$ cat src/rtl/uart_tx_arbiter.sv
// ============================================================================
// Module      : uart_tx_arbiter
// Description : Round-robin arbiter sharing one UART_TX serializer among
//               NUM_REQ requesters, with busy tracking and inter-frame gap.
// Revision    : 1.0 - initial release
// ============================================================================
`timescale 1ns/1ps
`default_nettype none

module uart_tx_arbiter #(
    parameter  int DATA_WD      = 8,
    parameter  int NUM_REQ      = 4,
    parameter  int GAP_CYCLES   = 2,
    parameter  int BUSY_TIMEOUT = 4,
    localparam int ID_W         = $clog2(NUM_REQ)
) (
    input  logic                       clk,
    input  logic                       rst_n,
    input  logic                       i_enable,
    input  logic [NUM_REQ-1:0]         i_req_valid,
    input  logic [NUM_REQ*DATA_WD-1:0] i_req_data,
    input  logic [NUM_REQ-1:0]         i_req_par_en,
    input  logic [NUM_REQ-1:0]         i_req_par_typ,
    output logic [NUM_REQ-1:0]         o_req_ready,
    output logic [DATA_WD-1:0]         o_tx_p_data,
    output logic                       o_tx_data_valid,
    output logic                       o_tx_par_en,
    output logic                       o_tx_par_typ,
    input  logic                       i_tx_busy,
    output logic [ID_W-1:0]            o_grant_id,
    output logic                       o_active,
    output logic                       o_err_timeout
);

    localparam int C_MAX_CNT = (GAP_CYCLES > BUSY_TIMEOUT) ? GAP_CYCLES : BUSY_TIMEOUT;
    localparam int CNT_W     = (C_MAX_CNT < 1) ? 1 : $clog2(C_MAX_CNT + 1);

    localparam logic [CNT_W-1:0] C_BUSY_LAST = CNT_W'(BUSY_TIMEOUT - 1);
    localparam logic [CNT_W-1:0] C_GAP_LAST  = CNT_W'(GAP_CYCLES - 1);
    localparam logic [ID_W-1:0]  C_ID_LAST   = ID_W'(NUM_REQ - 1);

    typedef enum logic [2:0] {
        ST_IDLE      = 3'd0,
        ST_LOAD      = 3'd1,
        ST_WAIT_BUSY = 3'd2,
        ST_WAIT_DONE = 3'd3,
        ST_GAP       = 3'd4
    } state_t;

    state_t             r_state;
    state_t             w_state_nxt;
    logic [CNT_W-1:0]   r_cnt;
    logic [CNT_W-1:0]   w_cnt_nxt;
    logic [ID_W-1:0]    r_ptr;
    logic [ID_W-1:0]    r_grant;
    logic [DATA_WD-1:0] r_data;
    logic               r_par_en;
    logic               r_par_typ;
    logic               r_err;

    logic               w_found;
    logic [ID_W-1:0]    w_winner;
    logic               w_accept;
    logic               w_timeout;
    logic [NUM_REQ-1:0] w_ready;

    // Search from the pointer upward, wrapping modulo NUM_REQ.
    always_comb begin : p_arb
        int              sum;
        logic [ID_W-1:0] idx;
        w_found  = 1'b0;
        w_winner = '0;
        sum      = 0;
        idx      = '0;
        for (int i = 0; i < NUM_REQ; i++) begin
            sum = int'(r_ptr) + i;
            if (sum >= NUM_REQ) begin
                sum = sum - NUM_REQ;
            end
            idx = ID_W'(sum);
            if (!w_found && i_req_valid[idx]) begin
                w_found  = 1'b1;
                w_winner = idx;
            end
        end
    end

    // Gated by rst_n so no handshake can complete while reset is held.
    assign w_accept = (r_state == ST_IDLE) && i_enable && !i_tx_busy && w_found && rst_n;

    always_comb begin
        w_ready           = '0;
        w_ready[w_winner] = w_accept;
    end

    always_comb begin
        w_state_nxt = r_state;
        w_cnt_nxt   = r_cnt;
        w_timeout   = 1'b0;
        case (r_state)
            ST_IDLE: begin
                if (w_accept) begin
                    w_state_nxt = ST_LOAD;
                end
            end
            ST_LOAD: begin
                w_cnt_nxt   = '0;
                w_state_nxt = ST_WAIT_BUSY;
            end
            ST_WAIT_BUSY: begin
                if (i_tx_busy) begin
                    w_cnt_nxt   = '0;
                    w_state_nxt = ST_WAIT_DONE;
                end else if (r_cnt == C_BUSY_LAST) begin
                    w_timeout   = 1'b1;
                    w_state_nxt = ST_IDLE;
                end else begin
                    w_cnt_nxt = r_cnt + 1'b1;
                end
            end
            ST_WAIT_DONE: begin
                w_cnt_nxt = '0;
                if (!i_tx_busy) begin
                    w_state_nxt = (GAP_CYCLES == 0) ? ST_IDLE : ST_GAP;
                end
            end
            ST_GAP: begin
                if (r_cnt == C_GAP_LAST) begin
                    w_state_nxt = ST_IDLE;
                end else begin
                    w_cnt_nxt = r_cnt + 1'b1;
                end
            end
            default: begin
                w_state_nxt = ST_IDLE;
            end
        endcase
    end

    always_ff @(posedge clk or negedge rst_n) begin
        if (!rst_n) begin
            r_state <= ST_IDLE;
            r_cnt   <= '0;
            r_err   <= 1'b0;
        end else begin
            r_state <= w_state_nxt;
            r_cnt   <= w_cnt_nxt;
            r_err   <= w_timeout;
        end
    end

    // Frame parameters stay registered until the next accept edge.
    always_ff @(posedge clk or negedge rst_n) begin
        if (!rst_n) begin
            r_ptr     <= '0;
            r_grant   <= '0;
            r_data    <= '0;
            r_par_en  <= 1'b0;
            r_par_typ <= 1'b0;
        end else if (w_accept) begin
            r_ptr     <= (w_winner == C_ID_LAST) ? '0 : w_winner + 1'b1;
            r_grant   <= w_winner;
            r_data    <= i_req_data[w_winner*DATA_WD +: DATA_WD];
            r_par_en  <= i_req_par_en[w_winner];
            r_par_typ <= i_req_par_typ[w_winner];
        end
    end

    assign o_req_ready     = w_ready;
    assign o_tx_p_data     = r_data;
    assign o_tx_data_valid = (r_state == ST_LOAD);
    assign o_tx_par_en     = r_par_en;
    assign o_tx_par_typ    = r_par_typ;
    assign o_grant_id      = r_grant;
    assign o_active        = (r_state != ST_IDLE);
    assign o_err_timeout   = r_err;

endmodule

`default_nettype wire

$ cat config.mk
export PLATFORM = ihp-sg13g2
export DESIGN_NAME = uart_tx_arbiter
export DESIGN_NICKNAME = d
export VERILOG_FILES = /design/src/rtl/uart_tx_arbiter.sv
export SDC_FILE = /design/constraint.sdc
export NUM_CORES = 1
export LEC_CHECK = 0
export BUFFER_PORTS_ARGS = -buffer_cell sg13g2_buf_4
export CORE_ASPECT_RATIO = 0.75
export CORE_MARGIN = 20
export CORE_UTILIZATION = 50
export CTS_CLUSTER_SIZE = 4
export DETAILED_ROUTE_END_ITERATION = 12
export GPL_ROUTABILITY_DRIVEN = 0
export GPL_TIMING_DRIVEN = 0
export PLACE_DENSITY = 0.91
export SLEW_MARGIN = 20
export SYNTH_ARGS = -nofsm -noshare
export SYNTH_HDL_FRONTEND = slang
export SYNTH_SLANG_ARGS = --single-unit
export TNS_END_PERCENT = 10
$ cat constraint.sdc
create_clock -name clk -period 1.41 [get_ports clk]
set_input_delay 0.0705 -clock clk [delete_from_list [all_inputs] [get_ports clk]]
set_output_delay 0.0705 -clock clk [all_outputs]
set_load 0.05 [all_outputs]
[Word level (Yosys, flattened, before mapping)]
Index checks and enable logic that the tools add are counted.
Word-level totals
  logic and storage cells: 100
  flip-flop bits (word level): 21
  input port bits: 48
  memories kept: 0
  memory bits (writable): 0
  output and inout port bits: 19
  bits in latches: 0
  bits in read-only memories: 0
Operators by class
  add/sub/neg operators: 9
  reductions and logical operators: 18
  shifts and indexed selects: 1
  $lt $le $gt $ge: 10
  div/mod/pow operators: 0
  eq/ne operators: 13
  bitwise gates (word level): 1
  mux-type cells: 40
  $mul: 0
Operator list (count)
  $shiftx A32 B6 Y8: 1
  $mux W3: 8
  $mux W2: 9
  $lt A2 B3 Y1 const B: 5
  $pmux W3 S5: 1
  $mux W1: 14
  $bmux W1 S2: 6
  $eq A3 B2 Y1 const B: 3
  $ge A3 B3 Y1 const B: 3
  $pmux W3 S3: 1
  $logic_and A1 B1 Y1: 8
  $ne A2 B2 Y1 const B: 4
  $sub A2 B1 Y2 const B: 4
  $add A2 B2 Y3 const B: 2
  $eq A3 B1 Y1 const B: 2
  $ne A3 B3 Y1 const B: 2
  $reduce_bool A3 Y1: 2
  $and A4 B4 Y4: 1
  $logic_not A1 Y1: 4
  $reduce_and A4 Y1: 1
  $add A2 B1 Y3 const B: 1
  $add A3 B1 Y3 const B: 1
  $eq A3 B3 Y1 const B: 1
  $ge A2 B3 Y1 const B: 1
  other kinds (7): 7

[Longest topological paths before layout]
Gate-level depths: netlist (run 1).
  depth in word-level cells: 19
  mapped depth: 8
  mapped depth without buffers: 6

[Worst setup path before layout (run 1)]
OpenSTA, ideal clock, no wires.
  path type: reg-to-output
  from: register r_state[2]
  to: output port o_req_ready[1]
  buffers on the path: 3
  arrival: 1.273 ns
  cell stages (with the launch flop): 8
  data required time: 1.340 ns
  slack: 0.067 ns
  cell sequence: dfrbpq_1 -> buf_8 -> nor2_2 -> nand4_1 -> or2_1 -> buf_4 -> buf_4 -> nor3_1
On the way
  longest elaborated chain between the ends: 6
RTL lines
  start, declared: line 50  | state_t r_state;
  start signal, assigned: line 146  | r_state <= w_state_nxt;
  $logic_not A3 Y1: line 89  | assign w_accept = (r_state == ST_IDLE) && i_enable && !i_tx_busy && w_found && rst_n;
  $logic_and A1 B1 Y1 (4 in a row): line 89
  $and A4 B4 Y4 (no source line)
  end, declared: line 24  | output logic [NUM_REQ-1:0] o_req_ready,
Every way passes these cells.

[Worst setup path in the final report (run 1)]
  from: register r_state[1]
  to: output port o_req_ready[3]
The elaborated chain is that of the path after synthesis.

==> results of run 1 <==
[path summary, 6_finish.rpt]
kind,startpoint,endpoint,slack (ns),cells past startpoint
hold reg to reg,o_grant_id[1],o_grant_id[1],0.32,2
setup / recovery,r_state[1],o_req_ready[3],0.04,8
hold / removal,i_req_data[17],o_tx_p_data[1],0.05,3
setup reg to reg,r_state[1],o_tx_par_en,0.05,9
min in group asynchronous,rst_n,r_ptr[1],0.10,1
max in group asynchronous,rst_n,o_tx_p_data[0],0.98,2
[kinds of logic after synthesis]
logic type | synth area share, %
xor+xnor | 1.100
compound gates | 12.37
flops | 38.97
simple gates | 35.88
buf+inv | 6.873
mux | 4.811
[registers in the layout, summed over array words and instances (netlist names)]
signal and flops:
o_tx_p_data 8, r_cnt 3, r_state 3, o_grant_id 2, r_ptr 2, o_err_timeout 1
o_tx_par_en 1, o_tx_par_typ 1
[placed cells by master (no fill, tap or decap), types with 7 or more instances in the layout]
cell / count
buf_2: 10
mux2_1: 7
o21ai_1: 15
and2_1: 19
nor4_1: 14
nor3_1: 8
buf_1: 23
nor2b_1: 9
dfrbpq_1: 17
nand2_1: 13
nor2_1: 12
inv_1: 8
nand2b_1: 7
buf_8: 9
buf_4: 74
[per-stage QoR]
stage               util (%)  power, mW  cells  setup slack [ns]
detailed placement     77.97      2.678    262           -0.4164
floorplan                  -      2.152    183           0.06683
global placement       75.98      2.608    249            0.1367
CTS                    85.94      3.070    288          -0.04548
global route           86.90      3.323    290          -0.01176
finish                 86.90      3.173    290           0.04041
[report_power, final]
part,internal (mW),switching [mW]
logic,0.723,0.889
registers,1.15,0.129
clock network,0.137,0.146
total,2.01,1.16
[per-layer routing]
layer | vias to the layer above | part of all wire [%] | wire length, um | GRT usage [%]
Metal5 | - | 0 | 0 | 0
Metal4 | 0 | 5.6 | 474 | 0
Metal3 | 76 | 42 | 3557 | 13.41
Metal2 | 825 | 52 | 4394 | 23.57
Metal1 | 868 | - | - | -
[worst reg2reg max path: cells and delay by family, from the launching register on]
family / cells / stage delay, ns
compound gates: 2 / 0.23
buf+inv: 4 / 0.43
flops: 1 / 0.23
simple gates: 3 / 0.32
[final cells by class]
cell class | count | area share [%]
Inverter | 5 | 0.6614
Multi-Input combinational cell | 145 | 36.24
Clock inverter | 3 | 0.3968
Timing Repair Buffer | 102 | 32.94
Sequential cell | 21 | 25.18
Clock buffer | 5 | 1.764
Buffer | 9 | 2.822
[repair_timing]
item / in CTS / in global routing
pin swaps: 8 / 8
gates cloned: 0 / 0
setup endpoints to repair: 16 / 19
setup buffers: 20 / 9
gates resized for setup: 30 / 19
==> key figures, run 1 <==
Run status
  – Status: finished, final reports clean

STA
  – Final period utilization: 97.13%
  – Max-Slew Margin vs Limit: 89.67%
  – Final Hold Viols: 0
  – Final Hold Slack: 0.05349 ns
  – Maximum clock skew at final layout: 0.005442 ns
  – Max-slew violations: 0
  – Setup tns final: 0 ns
  – Top achievable clock speed: 730.1 MHz
  – Setup-violating endpoint count in the final report: 0
  – Slew at the pin with the worst max-slew slack: 0.2591 ns
  – Max-fanout violation count: 0
  – Unrepaired setup endpoints after global routing: yes
  – Shortest period the worst path allows: 1.370 ns

Floorplanning
  – Placeable core area: 4736 um2
  – Effective utilization at floorplan: 55.75%
  – Number of top-level design ports: 67
  – Chip Width: 123.9 um
  – Die area: 12750 um2
  – Num tapcells: 0
  – Die Span Y: 102.9 um
  – Number of placement rows: 15

Worst setup path
  – Worst path slowest cell: dfrbpq_2
  – Category of the most critical setup path: reg -> out
  – Data required, critical path: 1.34 ns
  – Count of buffer and inverter cells on the critical path: 3
  – Cell repeated most along the worst path: buf_8
  – Maximum fanout along the worst path: 7
  – Largest delay contributor family on the critical path: simple AND/OR/NAND/NOR gates
  – Startpoint types: register
  – Ordered cell list for the critical path: nor2_2 > nand4_1 > or2_1 > buf_8 > buf_8 > nor2_2 > and2_1 > buf_8
  – Arrival @ worst endpoint: 1.30 ns
  – Largest incremental delay on the critical path: 0.23 ns
  – Critical path capture point type: primary output

Layout
  – Filler cells: 160
  – Fraction of layout cells with a size suffix above 1: 38.97%
  – Area of all placed cells without fillers: 4115 um2
  – Final net count: 337
  – Diode insertion count for antenna repair: 0
  – Seq. cell area: 1036 um2
  – Multi-input gate area: 1491 um2
  – Area added between synthesis and finish: 55.88%

Clock tree
  – Total of hold buffers inserted after clock tree synthesis: 0
  – CTS tree: done
  – Worst-Skew Late Latency: 0.19 ns
  – CTS HTree Levels: 2
  – Clock-pin slew reported for the worst setup and hold paths after clock tree synthesis: 0.05 ns
  – Number of clock buffers inserted by TritonCTS: 5
  – Maximum buffer depth of the clock tree: 2
  – Total clock sinks: 21
  – Clock tree root buffer cell: buf_4

Synth
  – Count of distinct cell types in the synthesized netlist: 26
  – Mapped Area: 2640 um2
  – Cell types with the largest area share after synthesis: dfrbpq_1, and2_1, nor4_1
  – Most numerous cell types in the synthesized netlist: dfrbpq_1, and2_1, o21ai_1
  – Cell with the most instances after synthesis: dfrbpq_1
  – Leading area contributor after synthesis: dfrbpq_1
  – Number of standard cells after synthesis: 183
  – Sequential share of the synthesized area: 38.97%
  – Syn. warnings: 1
  – Post-synthesis area per instance: 14.43 um2
  – Total of flip-flops plus latches after synthesis: 21
  – Most common flop cell mapped by yosys: dfrbpq_1
  – Share of the synthesized area in the top cell type: 38.97%
  – Net count after synthesis: 231

Routing
  – Average via count per standard cell: 6.100
  – Average detailed-routed wire length per instance: 29.06 um
  – Count of antenna-violating nets left after detailed routing: 0
  – Detailed-routing iteration count for the pre-antenna-repair pass: 4
  – # DRC: 0
  – Vias: 1769
  – Total detailed-routing wirelength: 8426 um
  – Violation count after the first detailed-routing iteration: 181

Min path
  – Worst hold path type: in -> reg

Power and ir drop
  – Power per cell area: 771.2 nW/um2
  – Standby leakage power: 82.42 nW
  – Worst IR drop on VDD: 8.937 mV

Place
  – # port buffers: 66
  – Detailed-placement wirelength estimate: 5999 um
  – DP Area: 3692 um2

Job
  – Max-cap violations: 0

GRT
  – Tot GR Track Use: 8.912%
  – First-pass GRT wire length: 12740 um
  – Congestion Overflow GR: 0
  – Number of antenna violations at the first check in global routing: 0
  – Via count of the first global-routing pass: 1782
  – Pin count of the biggest net entering global routing: 9
(Power assumes the default switching activity.)
==> inputs of run 2 (changes only) <==
==> constraint.sdc (replaced) <==
create_clock -name clk -period 1.41 [get_ports clk]
set_input_delay 0.0705 -clock clk [delete_from_list [all_inputs] [get_ports clk]]
set_output_delay 0.0705 -clock clk [all_outputs]
set_load 0.02 [all_outputs]
==> run 2 against run 1 <==
Against the previous run: the run now ends with negative setup slack unresolved; non-clock buffer count grew 1; core utilization down 0.42 points; maximum frequency fell by 7.4%; register-to-register slack got worse by 0.12 ns; power fell by 7.8%; sequential share of layout area grew 0.079 points; first-iteration DRC count shrank 30%; critical endpoint is now o_tx_p_data[4].
==> key figures, run 2 (synthesized netlist as in run 1, its figures left out) <==
STA
  – Setup-violating endpoint count in the final report: 1 (was 0)
  – Max-slew violations: 0 (unchanged)
  – Setup tns final: -0.06845 ns (was 0 ns)
  – Final Hold Viols: 0 (unchanged)
  – Final Hold Slack: 0.05308 ns (was 0.05349 ns)
  – Final period utilization: 104.9% (was 97.13%)
  – Least setup slack across all paths after layout: -0.06845 ns (was 0.04041 ns)
  – Slew at the pin with the worst max-slew slack: 0.2589 ns (was 0.2591 ns)
  – Max-Slew Margin vs Limit: 89.68% (was 89.67%)
  – Shortest period the worst path allows: 1.478 ns (was 1.370 ns)
  – Max-fanout violation count: 0 (unchanged)
  – Top achievable clock speed: 676.4 MHz (was 730.1 MHz)
  – Maximum clock skew at final layout: 0.003886 ns (was 0.005442 ns)

Layout
  – Diode insertion count for antenna repair: 0 (unchanged)
  – Final net count: 338 (was 337)
  – Area added between synthesis and finish: 55.12% (was 55.88%)
  – Fraction of layout cells with a size suffix above 1: 38.14% (was 38.97%)
  – Commonest non-fill, non-tap cells in the layout: buf_4, buf_1, and2_1 (unchanged)
  – Max FFs per register: 8 (unchanged)
  – Most common cell after layout, fill and taps aside: buf_4 (unchanged)
  – Seq. cell area: 1034 um2 (was 1036 um2)
  – Filler cells: 162 (was 160)
  – Multi-input gate area: 1495 um2 (was 1491 um2)

Power and ir drop
  – Clk network pwr share: 9.6% (was 8.9%)
  – Total internal power: 1.995 mW (was 2.009 mW)
  – Combinational power share: 47.0% (was 50.8%)
  – Portion of total power attributed to sequential cells: 43.3% (was 40.3%)
  – Worst IR drop on VDD: 7.146 mV (was 8.937 mV)
  – Switching power summed over all nets: 0.9326 mW (was 1.165 mW)
  – Switching share of power: 31.86% (was 36.70%)
  – Standby leakage power: 82.59 nW (was 82.42 nW)
  – Power per cell area: 714.9 nW/um2 (was 771.2 nW/um2)

Floorplanning
  – Num tapcells: 0 (unchanged)
  – Placeable core area: 4736 um2 (unchanged)
  – Chip Width: 123.9 um (unchanged)
  – Die Span Y: 102.9 um (unchanged)
  – Number of top-level design ports: 67 (unchanged)
  – Effective utilization at floorplan: 55.75% (unchanged)
  – Die area: 12750 um2 (unchanged)
  – Number of placement rows: 15 (unchanged)

Clock tree
  – Clock tree root buffer cell: buf_4 (unchanged)
  – Total clock sinks: 21 (unchanged)
  – Clock-pin slew reported for the worst setup and hold paths after clock tree synthesis: 0.05 ns (about the same)
  – Maximum buffer depth of the clock tree: 2 (unchanged)
  – Number of clock buffers inserted by TritonCTS: 5 (unchanged)
  – Worst-Skew Late Latency: 0.19 ns (about the same)
  – CTS HTree Levels: 2 (unchanged)
  – CTS tree: done (unchanged)

Job
  – Max-cap violations: 0 (unchanged)

Worst setup path
  – RR Startpoint: r_state[0] (was r_state[1])
  – CP Launch Point: r_state[0] (was r_state[1])
  – Category of the most critical setup path: reg -> reg (was reg -> out)
  – Maximum fanout along the worst path: 8 (was 7)
  – Arrival @ worst endpoint: 1.54 ns (was 1.30 ns)
  – Data required, critical path: 1.47 ns (was 1.34 ns)
  – Startpoint types: register (unchanged)
  – Critical path capture point type: register (was primary output)

Min path
  – Worst hold path type: in -> reg (unchanged)
  – Start point of the worst hold path: i_req_data[17] (unchanged)

Place
  – Setup WS pre-CTS: -0.3912 ns (was -0.4164 ns)
  – Detailed-placement wirelength estimate: 5999 um (unchanged)
  – # port buffers: 66 (unchanged)

Routing
  – Total detailed-routing wirelength: 8288 um (was 8426 um)
  – Average via count per standard cell: 6.055 (was 6.100)
  – Count of antenna-violating nets left after detailed routing: 0 (unchanged)
  – # DRC: 0 (unchanged)
  – Average detailed-routed wire length per instance: 28.48 um (was 29.06 um)
  – Violation count after the first detailed-routing iteration: 127 (was 181)
  – Detailed-routing iteration count for the pre-antenna-repair pass: 4 (unchanged)
  – Vias: 1762 (was 1769)

Run status
  – Status: finished, violations left (was finished, final reports clean)
  – Violations in the final reports: negative setup slack

GRT
  – Number of antenna violations at the first check in global routing: 0 (unchanged)
  – First-pass GRT wire length: 12230 um (was 12740 um)
  – Via count of the first global-routing pass: 1758 (was 1782)
  – Tot GR Track Use: 8.509% (was 8.912%)
  – Pin count of the biggest net entering global routing: 9 (unchanged)
  – Congestion Overflow GR: 0 (unchanged)
==> run 2: cell types whose count changed in the layout (fill, tap and decap cells not counted), moves of 2 or more <==
cell and change:
nor3_2 -3, nor4_2 +3, nor4_1 -3, buf_2 +2, buf_8 -2, nor3_1 +3
==> run 2: final cells by class <==
class | instances | area share (%)
inverter | 5 | 0.6646
timing repair buffer | 103 | 32.57
clock inverter | 3 | 0.3988
clock buffer | 5 | 1.772
multi-input combinational | 145 | 36.51
buffer | 9 | 2.836
sequential | 21 | 25.25
==> run 2: path summary, 6_finish.rpt <==
kind / to / slack (ns) / depth (start not counted)
worst min-delay path: o_tx_p_data[1] / 0.05 / 3
worst max-delay path: o_tx_p_data[4] / -0.07 / 9
worst min register to register: o_grant_id[1] / 0.32 / 2
worst max register to register: o_tx_p_data[4] / -0.07 / 9
min in group asynchronous: r_ptr[1] / 0.11 / 1
max in group asynchronous: o_tx_p_data[0] / 0.97 / 2
==> run 2: repair_timing <==
action / in CTS / in global routing
setup endpoints to repair: 16 / 19
pin swaps: 6 / 8
setup buffers: 20 / 10
gates cloned: 0 / 0
hold buffers: 0 / 0
gates resized for setup: 23 / 19
==> run 2: layer usage <==
layer | part of all wire [%] | routed length (um) | track usage (%)
Metal2 | 52 | 4347 | 22.50
Metal3 | 42 | 3509 | 12.80
Metal4 | 5.2 | 431 | 0
Metal5 | 0 | 0 | 0
==> run 2: critical path: stages (launching register included) <==
cell,delay (ns)
dfrbpq_1,0.23
nor2_2,0.07
nand4_1,0.20
nor2_2,0.13
buf_2,0.13
nand2_1,0.10
buf_4,0.11
buf_2,0.13
nor3_1,0.17
nor4_1,0.09
==> run 2: metrics by stage <==
step / instances / instance area, um2 / util (%) / total power, mW
6_report: 291 / 4095 / 86.48 / 2.927
5_1_grt: 291 / 4095 / 86.48 / 3.077
4_1_cts: 287 / 3997 / 84.41 / 2.814
3_5_place_dp: 262 / 3692 / 77.97 / 2.459
3_3_place_gp: 249 / 3598 / 75.98 / 2.389
2_1_floorplan: 183 / 2640 / - / 1.938
==> run 2: power by group through the flow <==
stage | clock [mW] | sequential (mW) | combinational, mW
6_report | 0.281 | 1.27 | 1.38
5_1_grt | 0.309 | 1.29 | 1.48
4_1_cts | 0.279 | 1.26 | 1.27
3_5_place_dp | 0 | 1.26 | 1.20
3_3_place_gp | 0 | 1.25 | 1.14
2_1_floorplan | 0 | 1.33 | 0.607
